**src/rtl/btn_pkg.sv**
```systemverilog
// rtl/btn_pkg.sv - shared types and helpers for the push-button counter
package btn_pkg;

    localparam int COUNT_W = 4;

    typedef enum logic [1:0] {
        RELEASED = 2'd0,
        DB_PRESS = 2'd1,
        PRESSED  = 2'd2,
        DB_REL   = 2'd3
    } btn_state_t;

    function automatic int ms_to_cyc(input int clk_hz, input int ms);
        return clk_hz / 1000 * ms;
    endfunction

endpackage

```
**src/rtl/sync_2ff.sv**
```systemverilog
// rtl/sync_2ff.sv - two-flop synchroniser with synchronous active-high reset
module sync_2ff #(
    parameter int         WIDTH   = 1,
    parameter logic [WIDTH-1:0] RST_VAL = '0
) (
    input  logic             clk,
    input  logic             rst,
    input  logic [WIDTH-1:0] din,
    output logic [WIDTH-1:0] dout
);

    logic [WIDTH-1:0] meta;

    always_ff @(posedge clk) begin
        if (rst) begin
            meta <= RST_VAL;
            dout <= RST_VAL;
        end else begin
            meta <= din;
            dout <= meta;
        end
    end

endmodule

```
**src/rtl/button_press_counter.sv**
```systemverilog
// rtl/button_press_counter.sv - debounced push-button press counter with long-hold clear
module button_press_counter
    import btn_pkg::*;
#(
    parameter int CLK_HZ      = 12_000_000,
    parameter int DEBOUNCE_MS = 10,
    parameter int LONG_MS     = 1000,
    parameter bit BTN_ACT_LOW = 1'b1
) (
    input  logic CLK_IN,
    input  logic RST_IN,
    input  logic BTN_IN,
    output logic GLED5,
    output logic RLED1,
    output logic RLED2,
    output logic RLED3,
    output logic RLED4
);

    localparam int DB_CYC   = ms_to_cyc(CLK_HZ, DEBOUNCE_MS);
    localparam int LONG_CYC = ms_to_cyc(CLK_HZ, LONG_MS);
    localparam int MAX_CYC  = (DB_CYC > LONG_CYC) ? DB_CYC : LONG_CYC;
    localparam int TIMER_W  = $clog2(MAX_CYC);

    localparam logic [TIMER_W-1:0] DB_LAST   = TIMER_W'(DB_CYC - 1);
    localparam logic [TIMER_W-1:0] LONG_LAST = TIMER_W'(LONG_CYC - 1);
    localparam logic               REL_LVL   = BTN_ACT_LOW;

    if (DB_CYC < 2 || LONG_CYC < 2) begin : g_bad_params
        $error("button_press_counter: DB_CYC and LONG_CYC must both be >= 2");
    end

    logic                 s_raw;
    logic                 s_prs;
    btn_state_t           state, state_n;
    logic [TIMER_W-1:0]   timer, timer_n;
    logic [COUNT_W-1:0]   count, count_n;
    logic                 long_done, long_done_n;

    sync_2ff #(
        .WIDTH   (1),
        .RST_VAL (REL_LVL)
    ) u_sync (
        .clk  (CLK_IN),
        .rst  (RST_IN),
        .din  (BTN_IN),
        .dout (s_raw)
    );

    assign s_prs = BTN_ACT_LOW ? ~s_raw : s_raw;

    always_ff @(posedge CLK_IN) begin
        if (RST_IN) begin
            state     <= RELEASED;
            timer     <= '0;
            count     <= '0;
            long_done <= 1'b0;
        end else begin
            state     <= state_n;
            timer     <= timer_n;
            count     <= count_n;
            long_done <= long_done_n;
        end
    end

    always_comb begin
        state_n     = state;
        timer_n     = timer;
        count_n     = count;
        long_done_n = long_done;
        case (state)
            RELEASED: begin
                if (s_prs) begin
                    state_n = DB_PRESS;
                    timer_n = '0;
                end
            end
            DB_PRESS: begin
                if (!s_prs) begin
                    state_n = RELEASED;
                end else if (timer == DB_LAST) begin
                    state_n     = PRESSED;
                    count_n     = count + COUNT_W'(1);
                    timer_n     = '0;
                    long_done_n = 1'b0;
                end else begin
                    timer_n = timer + TIMER_W'(1);
                end
            end
            PRESSED: begin
                // Release wins over a coincident long-hold expiry
                if (!s_prs) begin
                    state_n = DB_REL;
                    timer_n = '0;
                end else if (timer == LONG_LAST && !long_done) begin
                    count_n     = '0;
                    long_done_n = 1'b1;
                end else if (timer != '1) begin
                    timer_n = timer + TIMER_W'(1);
                end
            end
            DB_REL: begin
                if (s_prs) begin
                    state_n = PRESSED;
                    timer_n = '0;
                end else if (timer == DB_LAST) begin
                    state_n = RELEASED;
                end else begin
                    timer_n = timer + TIMER_W'(1);
                end
            end
            default: state_n = RELEASED;
        endcase
    end

    assign GLED5 = (state == PRESSED) || (state == DB_REL);
    assign RLED1 = count[3];
    assign RLED2 = count[2];
    assign RLED3 = count[1];
    assign RLED4 = count[0];

endmodule

```
**config.mk**
```make
export PLATFORM = ihp-sg13g2
export DESIGN_NAME = button_press_counter
export DESIGN_NICKNAME = d
export VERILOG_FILES = /design/src/rtl/btn_pkg.sv /design/src/rtl/sync_2ff.sv /design/src/rtl/button_press_counter.sv
export SDC_FILE = /design/constraint.sdc
export NUM_CORES = 1
export LEC_CHECK = 0
export BUFFER_PORTS_ARGS = -buffer_cell sg13g2_buf_2
export CAP_MARGIN = 0
export CORE_UTILIZATION = 40
export DETAILED_ROUTE_END_ITERATION = 12
export PLACE_DENSITY = 0.63
export SYNTH_ARGS = -nofsm -noshare
export SYNTH_HDL_FRONTEND = slang
export SYNTH_SLANG_ARGS = --single-unit
export TNS_END_PERCENT = 1
```
**constraint.sdc**
```tcl
create_clock -name CLK_IN -period 2.1 [get_ports CLK_IN]
set_input_delay 0.105 -clock CLK_IN [delete_from_list [all_inputs] [get_ports CLK_IN]]
set_output_delay 0.105 -clock CLK_IN [all_outputs]
set_load 0.02 [all_outputs]
```
======== Word level (Yosys, flattened, before mapping) ========
Index checks and enable logic that the tools add are counted.
word-level totals
  flip-flop bits (word level) ............. 33
  output and inout port bits .............. 5
  word-level logic and storage cells ...... 59
operators by class
  add/sub/neg operators ................... 2
  eq/ne operators ......................... 17
  mux-type cells .......................... 26
  reduce and logical (&&, ||, !) cells .... 8
operators with widths
  cell                                                                     number
  24-bit 2-to-1 mux                                                        8
  24-bit one-hot mux with 4 select lines                                   1
  24-bit by 1-bit adder with 24-bit output, second input constant          1
  24-bit by 17-bit == test with 1-bit output, second input constant        1
  24-bit == test, second input constant                                    1
  24-bit inequality test, second input constant                            1
  4-bit 2-to-1 mux                                                         4
  2-bit 2-to-1 mux                                                         6
  2-bit inequality test, second input constant                             5
  5-bit AND reduction                                                      2
  3-bit by 2-bit inequality test with 1-bit output, second input constant  3
  2-bit one-hot mux with 4 select lines                                    1
  4-bit one-hot mux with 2 select lines                                    1
  3-bit inequality test, second input constant                             2
  4-bit by 1-bit adder with 4-bit output, second input constant            1
  2-bit == test, second input constant                                     2
  1-bit 2-to-1 mux                                                         4
  4-bit AND reduction                                                      1
  2-bit by 1-bit == test with 1-bit output, second input constant          1
  2-bit zero test                                                          1
  2-bit by 1-bit inequality test with 1-bit output, second input constant  1
  1-bit one-hot mux with 2 select lines                                    1
  2-bit nonzero test                                                       1
  1-bit logical AND                                                        1
  other kinds (2)                                                          2

======== Depth between registers and ports, before layout ========
Gate-level depths: netlist of run 1.
  word-level depth ........................ 5
  depth in mapped cells ................... 8

======== Cells and area by module ========
A second synthesis of run 1 with hierarchy kept.
unflattened totals
  cell total of the unflattened synthesis .. 299
  area total of the unflattened synthesis .. 4173.1 um^2
modules (own cells, without submodules)
  module                instances  cells an instance  area an instance (um^2)
  button_press_counter  1          294                4049.7
  sync_2ff              1          5                  123.4

======== Worst setup path before layout of run 1 ========
No wires, ideal clock.
  path type ............................... register to register
  start ................................... reg timer[2]
  end ..................................... reg count[3]
  library setup time ...................... 0.123 ns
  data arrival time ....................... 1.460 ns
  path slack .............................. 0.517 ns
  stages on the path, launching flop included .. 7
  clock period less this slack ............ 1.583 ns
  cell sequence ........................... dfrbpq_1 > nand4_1 > nor4_2 > nand4_1 > a221oi_1 > a21o_1 > a21oi_1
on the way
  word-level cells in the longest chain between the ends .. 4
  elaborated cells on any way between the ends .. 6
  classes of those cells .................. eq/ne (4); reduce/logical (2)
RTL lines
  element                                   RTL line                    text
  start, declared                           button_press_counter.sv:36  logic [TIMER_W-1:0] timer, timer_n;
  start signal, assigned                    button_press_counter.sv:60  timer <= timer_n;
  24-bit == test                            button_press_counter.sv:95  end else if (timer == LONG_LAST && !long_done) begin
  1-bit logical AND                         button_press_counter.sv:95
  2-bit inequality test (no source line)    n/a
  5-bit AND reduction (no source line) (*)  n/a
  end signal, assigned                      button_press_counter.sv:61  count <= count_n;
  end, declared                             button_press_counter.sv:37  logic [COUNT_W-1:0] count, count_n;
Mark *: on every way between the ends. The rest lies on a longest branch, timed or not.
A chain may end at the register's enable or synchronous reset.

======== Worst setup path after layout of run 1 ========
  start ................................... reg timer[11]
  end ..................................... reg timer[10]
on the way
  word-level cells in the longest chain between the ends .. 4
  elaborated cells on any way between the ends .. 11
  classes of those cells .................. eq/ne (6); mux (3); reduce/logical (2)
RTL lines
  element                                                                                       RTL line
  24-bit by 17-bit == test with 1-bit output / 24-bit == test (equally long branches)           button_press_counter.sv:81, button_press_counter.sv:106, button_press_counter.sv:95
  24-bit 2-to-1 mux / 1-bit logical AND (equally long branches)                                 button_press_counter.sv:81, button_press_counter.sv:95
  24-bit 2-to-1 mux / 3-bit by 2-bit inequality test with 1-bit output (equally long branches)  n/a
  24-bit one-hot mux with 4 select lines / 5-bit AND reduction (equally long branches)          n/a
Parallel ways exist; a longest one is shown, timed or not. The select of a mux whose other input is x is not followed.

==> results.tsv, run 1 <==
stage	metric	value	unit
sta	Final setup viols	0	
layout	ant diodes	0	
sta	clock skew	0.00642	ns
layout	Post-Layout Cell Count	350	
critical_path	Reg2Reg Setup Slack	0.25	ns
cts	Resized cells post-CTS	0	
hold_path	worst hold stages	2	
die	Die Y-Extent	136	microns
cts	Post-CTS Hold Buffers	0	
critical_path	Critical Path AT	1.93	ns
yosys	register bit total from synthesis	33	
cts	clk buf depth	2	
sta	Hold Fails Final Rpt	0	
die	n_taps	0	
yosys	Synth cell types	25	
sta	Final WS setup	0.252	ns
die	Core ar.	9860	sq um
cts	Num CTS Buffers	9	
critical_path	CP Class	flop to flop	
die	total die area	18400	sq um
layout	cell area after layout	4550	sq um
hold_path	Hold WC Path Type	input port to flop	
critical_path	Crit. End Element	flop	
yosys	Seq/Total Area, Yosys	39.9	%
global_route	first-pass GRT wire length	13900	microns
drt	Detailed Routing Iterations Pass 1	4	
cts	total number of H-tree levels	3	
drt	wire per inst	24.4	microns
cts	worst skew pair latency	0.23	ns
sta	worst-margin pin slew	0.390	ns
sta	RSZ-0062 raised after global routing	no	
layout	Layout area overhead	12.2	%
placed_design	DP Area	4380	sq um
cts	postcts setup bufs	0	
critical_path	CP required	2.19	ns
run	Max-cap violations	0	
yosys	Yosys warning count	1	
placed_design	Detailed Place HPWL	6450	microns
power	Max VDD drop	2.26	mV
hold_path	hold_sp	BTN_IN	
sta	Final min period	1.85	ns
sta	Final Max Slew Viols	0	
yosys	Post-Syn Area	4050	sq um
yosys	Cells after Synth	291	
global_route	vias in the first global route	2266	
layout	number of fill cells	626	
layout	share of layout cells above drive strength 1	5.43	%
layout	fin util	46.1	%
drt	Via-to-Cell Ratio	6.55	
die	Die X	136	microns
cts	Reg clk slew, reported paths	0.04	ns
layout	nets	348	
placed_design	pre-CTS worst setup slack	0.296	ns
placed_design	RD Place Congestion	0.447	
placed_design	IO Port Bufs	7	
global_route	initial antenna violation count	0	
sta	Slew headroom	84.4	%
run_status	status	completed	
cts	clock root cell	buf_4	
sta	TNS Setup	0	ns
drt	final WL	8540	microns
drt	post-route ant nets	0	
cts	clk sinks	33	
critical_path	Reg-to-Reg Start	timer[11]	
drt	DRT iter0 DRCs	177	
sta	max-fanout violation count	0	
yosys	Yosys top cell by area	dfrbpq_1	
global_route	grt total ovfl	0	
critical_path	worst reg2reg path depth	7	
sta	Tcrit/Tclk final	88.0	%
power	Leakage	338	nW
drt	vias	2292	
hold_path	Worst Hold Path EP	u_sync.meta	
critical_path	critical path peak fanout	8	
global_route	pin count of the biggest net entering global routing	9	
yosys	Syn Area/Cell	13.9	sq um
die	Initial Utilization	41.1	%
yosys	top post-synthesis cells by area	dfrbpq_1 (40%), a221oi_1 (7.9%), nand4_1 (5.6%)	
placed_design	DP Cell Count	334	
power	pwr dens	268	nW/um^2
die	IO Pins	8	
yosys	top cell type's share of synthesized area	39.9	%
critical_path	Reg2Reg Capture Point	timer[10]	
cts	CTS tree	built	
global_route	Total GRT Usage	6.74	%
drt	Residual DRC	0	
sta	fmax	541	MHz
die	row cnt	26	
critical_path	Setup crit start kind	flop	
## through the flow
stage / hold slack (ns) / total power, W
CTS: 0.0376 / 0.00123
global route: 0.0241 / 0.00126
finish: 0.0456 / 0.00122
floorplan: 0.210 / 0.000885
global placement: 0.273 / 0.000896
detailed placement: 0.278 / 0.000896
## placed cells by master (no fill, tap or decap), drive strengths merged
cell type / Yosys / layout
and3: 3 / 3
and4: 6 / 6
nand2b: 14 / 14
nor3: 12 / 12
and2: 6 / 6
nor4: 9 / 9
inv: 30 / 37
dfrbpq: 33 / 33
nand3: 23 / 23
nand4: 21 / 21
tiehi: 1 / 33
nand2: 15 / 15
or4: 2 / 2
a221oi: 22 / 22
a21oi: 19 / 19
nor2b: 4 / 4
or2: 4 / 4
a21o: 4 / 4
o21ai: 20 / 20
a22oi: 5 / 5
xnor2: 2 / 2
buf: 16 / 36
nand3b: 2 / 2
nor2: 18 / 18
## flip-flops by register name, summed over array words and instances (netlist names)
| name | cells |
|---|---|
| long_done | 1 |
| u_sync.meta | 1 |
| u_sync.dout | 1 |
| timer | 24 |
| count | 4 |
| state | 2 |
## critical path: stages, from the launching register on
cell	delay (ns)
dfrbpq_1	0.24
nor4_1	0.24
and4_1	0.27
nand4_1	0.16
a21oi_1	0.26
nor2_1	0.20
buf_1	0.17
a221oi_1	0.16
## layer usage
metal,wire [microns],global-route usage (%),vias to the layer above
Metal5,0,0,-
Metal4,292,0,0
Metal3,3890,10.6,64
Metal2,4360,17.1,1048
Metal1,-,-,1180
## layout make-up
type / count / area [sq um] / area share, %
inverter: 30 / 163 / 3.59
timing repair buffer: 27 / 210 / 4.63
multi-input combinational: 211 / 2150 / 47.2
clock inverter: 7 / 38.1 / 0.838
tie: 33 / 240 / 5.27
sequential: 33 / 1620 / 35.6
clock buffer: 9 / 131 / 2.87
## worst max-delay path by stage
| stage | start | to | slack (ns) | cells after the start |
|---|---|---|---|---|
| 2_1_floorplan | timer[2] | count[3] | 0.52 | 6 |
| 3_3_place_gp | timer[11] | timer[4] | 0.29 | 7 |
| 3_5_place_dp | timer[11] | timer[10] | 0.30 | 7 |
| 4_1_cts | timer[11] | timer[10] | 0.28 | 7 |
| 5_1_grt | timer[17] | timer[6] | 0.09 | 7 |
| 6_report | timer[11] | timer[10] | 0.25 | 7 |
## cell usage after synthesis
master,count
nand4_1,21
dfrbpq_1,33
o21ai_1,20
nor2b_1,4
tiehi,1
or2_1,4
nor2_1,18
and3_1,3
inv_1,30
a21oi_1,19
and4_1,6
and2_1,6
nand2b_1,14
a21o_1,4
xnor2_1,2
nand2_1,15
nor3_1,12
or4_1,2
a221oi_1,22
nand3_1,23
buf_1,16
nor4_1,7
nor4_2,2
a22oi_1,5
nand3b_1,2
## where the power goes
part | total (W) | switching [W] | internal (W)
combinational | 0.0000379 | 0.0000260 | 0.0000119
sequential | 0.000849 | 0.00000132 | 0.000847
clock | 0.000333 | 0.000166 | 0.000167
total | 0.00122 | 0.000194 | 0.00103
## cells by family after synthesis
logic type      share of synthesized area [%]
buf+inv                                  6.90
simple gates                             33.1
xor+xnor                                0.717
compound gates                           19.2
flops                                    39.9
other cells                             0.179
No activity file was read; power rests on OpenSTA's default activity.
==> run 2: changes to the inputs <==
RECOVER_POWER = 50   (was default)
==> results.tsv, run 2 (synthesis results as in run 1) <==
stage	metric	value	unit	change
layout	commonest non-fill, non-tap cell in the layout	inv_1		unchanged
critical_path	Crit. End Element	flop		unchanged
global_route	first-pass GRT wire length	13900	microns	unchanged
cts	postcts setup bufs	0		unchanged
placed_design	pre-CTS worst setup slack	0.296	ns	unchanged
global_route	grt total ovfl	0		unchanged
die	Die X	136	microns	unchanged
power	pwr dens	269	nW/um^2	was 268 nW/um^2
global_route	initial antenna violation count	0		unchanged
die	row cnt	26		unchanged
layout	ant diodes	0		unchanged
cts	Num CTS Buffers	9		unchanged
placed_design	RD Place Congestion	0.447		unchanged
layout	Post-Layout Cell Count	350		unchanged
drt	vias	2318		was 2292
sta	RSZ-0062 raised after global routing	no		unchanged
critical_path	Worst path depth	7		unchanged
run	Max-cap violations	0		unchanged
layout	biggest regs	timer: 24 flops, count: 4 flops, state: 2 flops		unchanged
cts	clk buf depth	2		unchanged
die	n_taps	0		unchanged
cts	total number of H-tree levels	3		unchanged
hold_path	worst hold stages	2		unchanged
power	Leakage	338	nW	about the same
global_route	vias in the first global route	2266		unchanged
drt	post-route ant nets	0		unchanged
critical_path	Reg2Reg Capture Point	timer[10]		unchanged
cts	clock root cell	buf_4		unchanged
placed_design	Detailed Place HPWL	6450	microns	unchanged
sta	Final Max Slew Viols	0		unchanged
cts	Resized cells post-CTS	0		unchanged
global_route	Total GRT Usage	6.74	%	unchanged
critical_path	CP required	2.19	ns	about the same
die	Core ar.	9860	sq um	unchanged
critical_path	Critical Path AT	1.94	ns	was 1.93 ns
sta	Final min period	1.85	ns	about the same
sta	Slew headroom	83.8	%	was 84.4%
critical_path	critical path endpoint	timer[10]		unchanged
cts	clk sinks	33		unchanged
power	Max VDD drop	2.26	mV	about the same
sta	max-fanout violation count	0		unchanged
hold_path	Hold WC Path Type	input port to flop		unchanged
layout	most frequent cells in the layout	inv_1 (37), dfrbpq_1 (33), tiehi (33)		unchanged
drt	Detailed Routing Iterations Pass 1	4		unchanged
drt	final WL	8570	microns	was 8540 microns
critical_path	critical path peak fanout	8		unchanged
critical_path	Buf/Inv on CP	1		unchanged
die	IO Pins	8		unchanged
die	total die area	18400	sq um	unchanged
drt	DRT iter0 DRCs	203		was 177
cts	Reg clk slew, reported paths	0.04	ns	about the same
layout	nets	348		unchanged
power	Pwr Total	0.00122	W	about the same
layout	max reg flops	24		unchanged
drt	wire per inst	24.5	microns	was 24.4 microns
sta	fmax	541	MHz	about the same
critical_path	slowest cell on the critical path	and4_1		unchanged
sta	TNS Setup	0	ns	unchanged
layout	area of the multi-input gates	2150	sq um	unchanged
layout	number of fill cells	627		was 626
sta	Tcrit/Tclk final	88.1	%	was 88.0%
run_status	status	completed		unchanged
critical_path	Reg-to-Reg Start	timer[11]		unchanged
sta	worst-margin pin slew	0.407	ns	was 0.390 ns
die	Initial Utilization	41.1	%	unchanged
critical_path	worst stage delay on the critical path	0.28	ns	was 0.27 ns
critical_path	crit path cell chain	nor4_1 -> and4_1 -> nand4_1 -> a21oi_1 -> nor2_1 -> buf_1 -> a221oi_1		unchanged
layout	Reg with most FFs	timer		unchanged
critical_path	CP startpoint	timer[11]		unchanged
sta	Final setup viols	0		unchanged
drt	Via-to-Cell Ratio	6.62		was 6.55
critical_path	worst reg2reg path depth	7		unchanged
critical_path	Reg2Reg Setup Slack	0.25	ns	about the same
cts	CTS tree	built		unchanged
placed_design	IO Port Bufs	7		unchanged
critical_path	CP Class	flop to flop		unchanged
critical_path	Crit path max-delay family	simple AND/OR/NAND/NOR gates		unchanged
cts	worst skew pair latency	0.23	ns	about the same
layout	Sequential cell area	1620	sq um	unchanged
sta	Final WS setup	0.251	ns	was 0.252 ns
global_route	pin count of the biggest net entering global routing	9		unchanged
sta	clock skew	0.00616	ns	was 0.00642 ns
layout	Layout area overhead	12.0	%	was 12.2%
hold_path	hold_sp	BTN_IN		unchanged
critical_path	Setup crit start kind	flop		unchanged
die	Die Y-Extent	136	microns	unchanged
placed_design	DP Cell Count	334		unchanged
cts	Post-CTS Hold Buffers	0		unchanged
layout	share of layout cells above drive strength 1	3.71	%	was 5.43%
sta	Hold Fails Final Rpt	0		unchanged
drt	Residual DRC	0		unchanged
run 2: worst min path at each step:
stage	slack [ns]	endpoint
4_1_cts	0.04	u_sync.meta
2_1_floorplan	0.21	u_sync.meta
3_3_place_gp	0.27	u_sync.meta
5_1_grt	0.02	u_sync.meta
3_5_place_dp	0.28	u_sync.meta
6_report	0.05	u_sync.meta
run 2: area by class of cell:
cell class              count  share of cell area [%]
multi-input cells         211                    47.3
flip-flops and latches     33                    35.7
tie cells                  33                    5.28
repair buffers             27                    4.40
inverters                  30                    3.60
clock buffers               9                    2.88
clock inverters             7                   0.840
run 2: layer usage:
metal | GRT usage [%] | wire [microns] | up-vias
Metal4 | 0 | 323 | 0
Metal1 | - | - | 1180
Metal2 | 17.1 | 4330 | 1058
Metal3 | 10.6 | 3920 | 80
Metal5 | 0 | 0 | -
run 2: per-stage QoR:
stage               cell area (sq um)  util [%]  hold slack, ns
floorplan                        4280         -           0.210
global placement                 4380      44.4           0.273
detailed placement               4380      44.4           0.278
CTS                              4550      46.1          0.0376
global route                     4530      46.0          0.0241
finish                           4530      46.0          0.0452
run 2: power breakdown:
group	internal [W]	total, W	switching, W
sequential	0.000847	0.000849	0.00000131
clock	0.000167	0.000334	0.000167
combinational	0.0000117	0.0000376	0.0000259
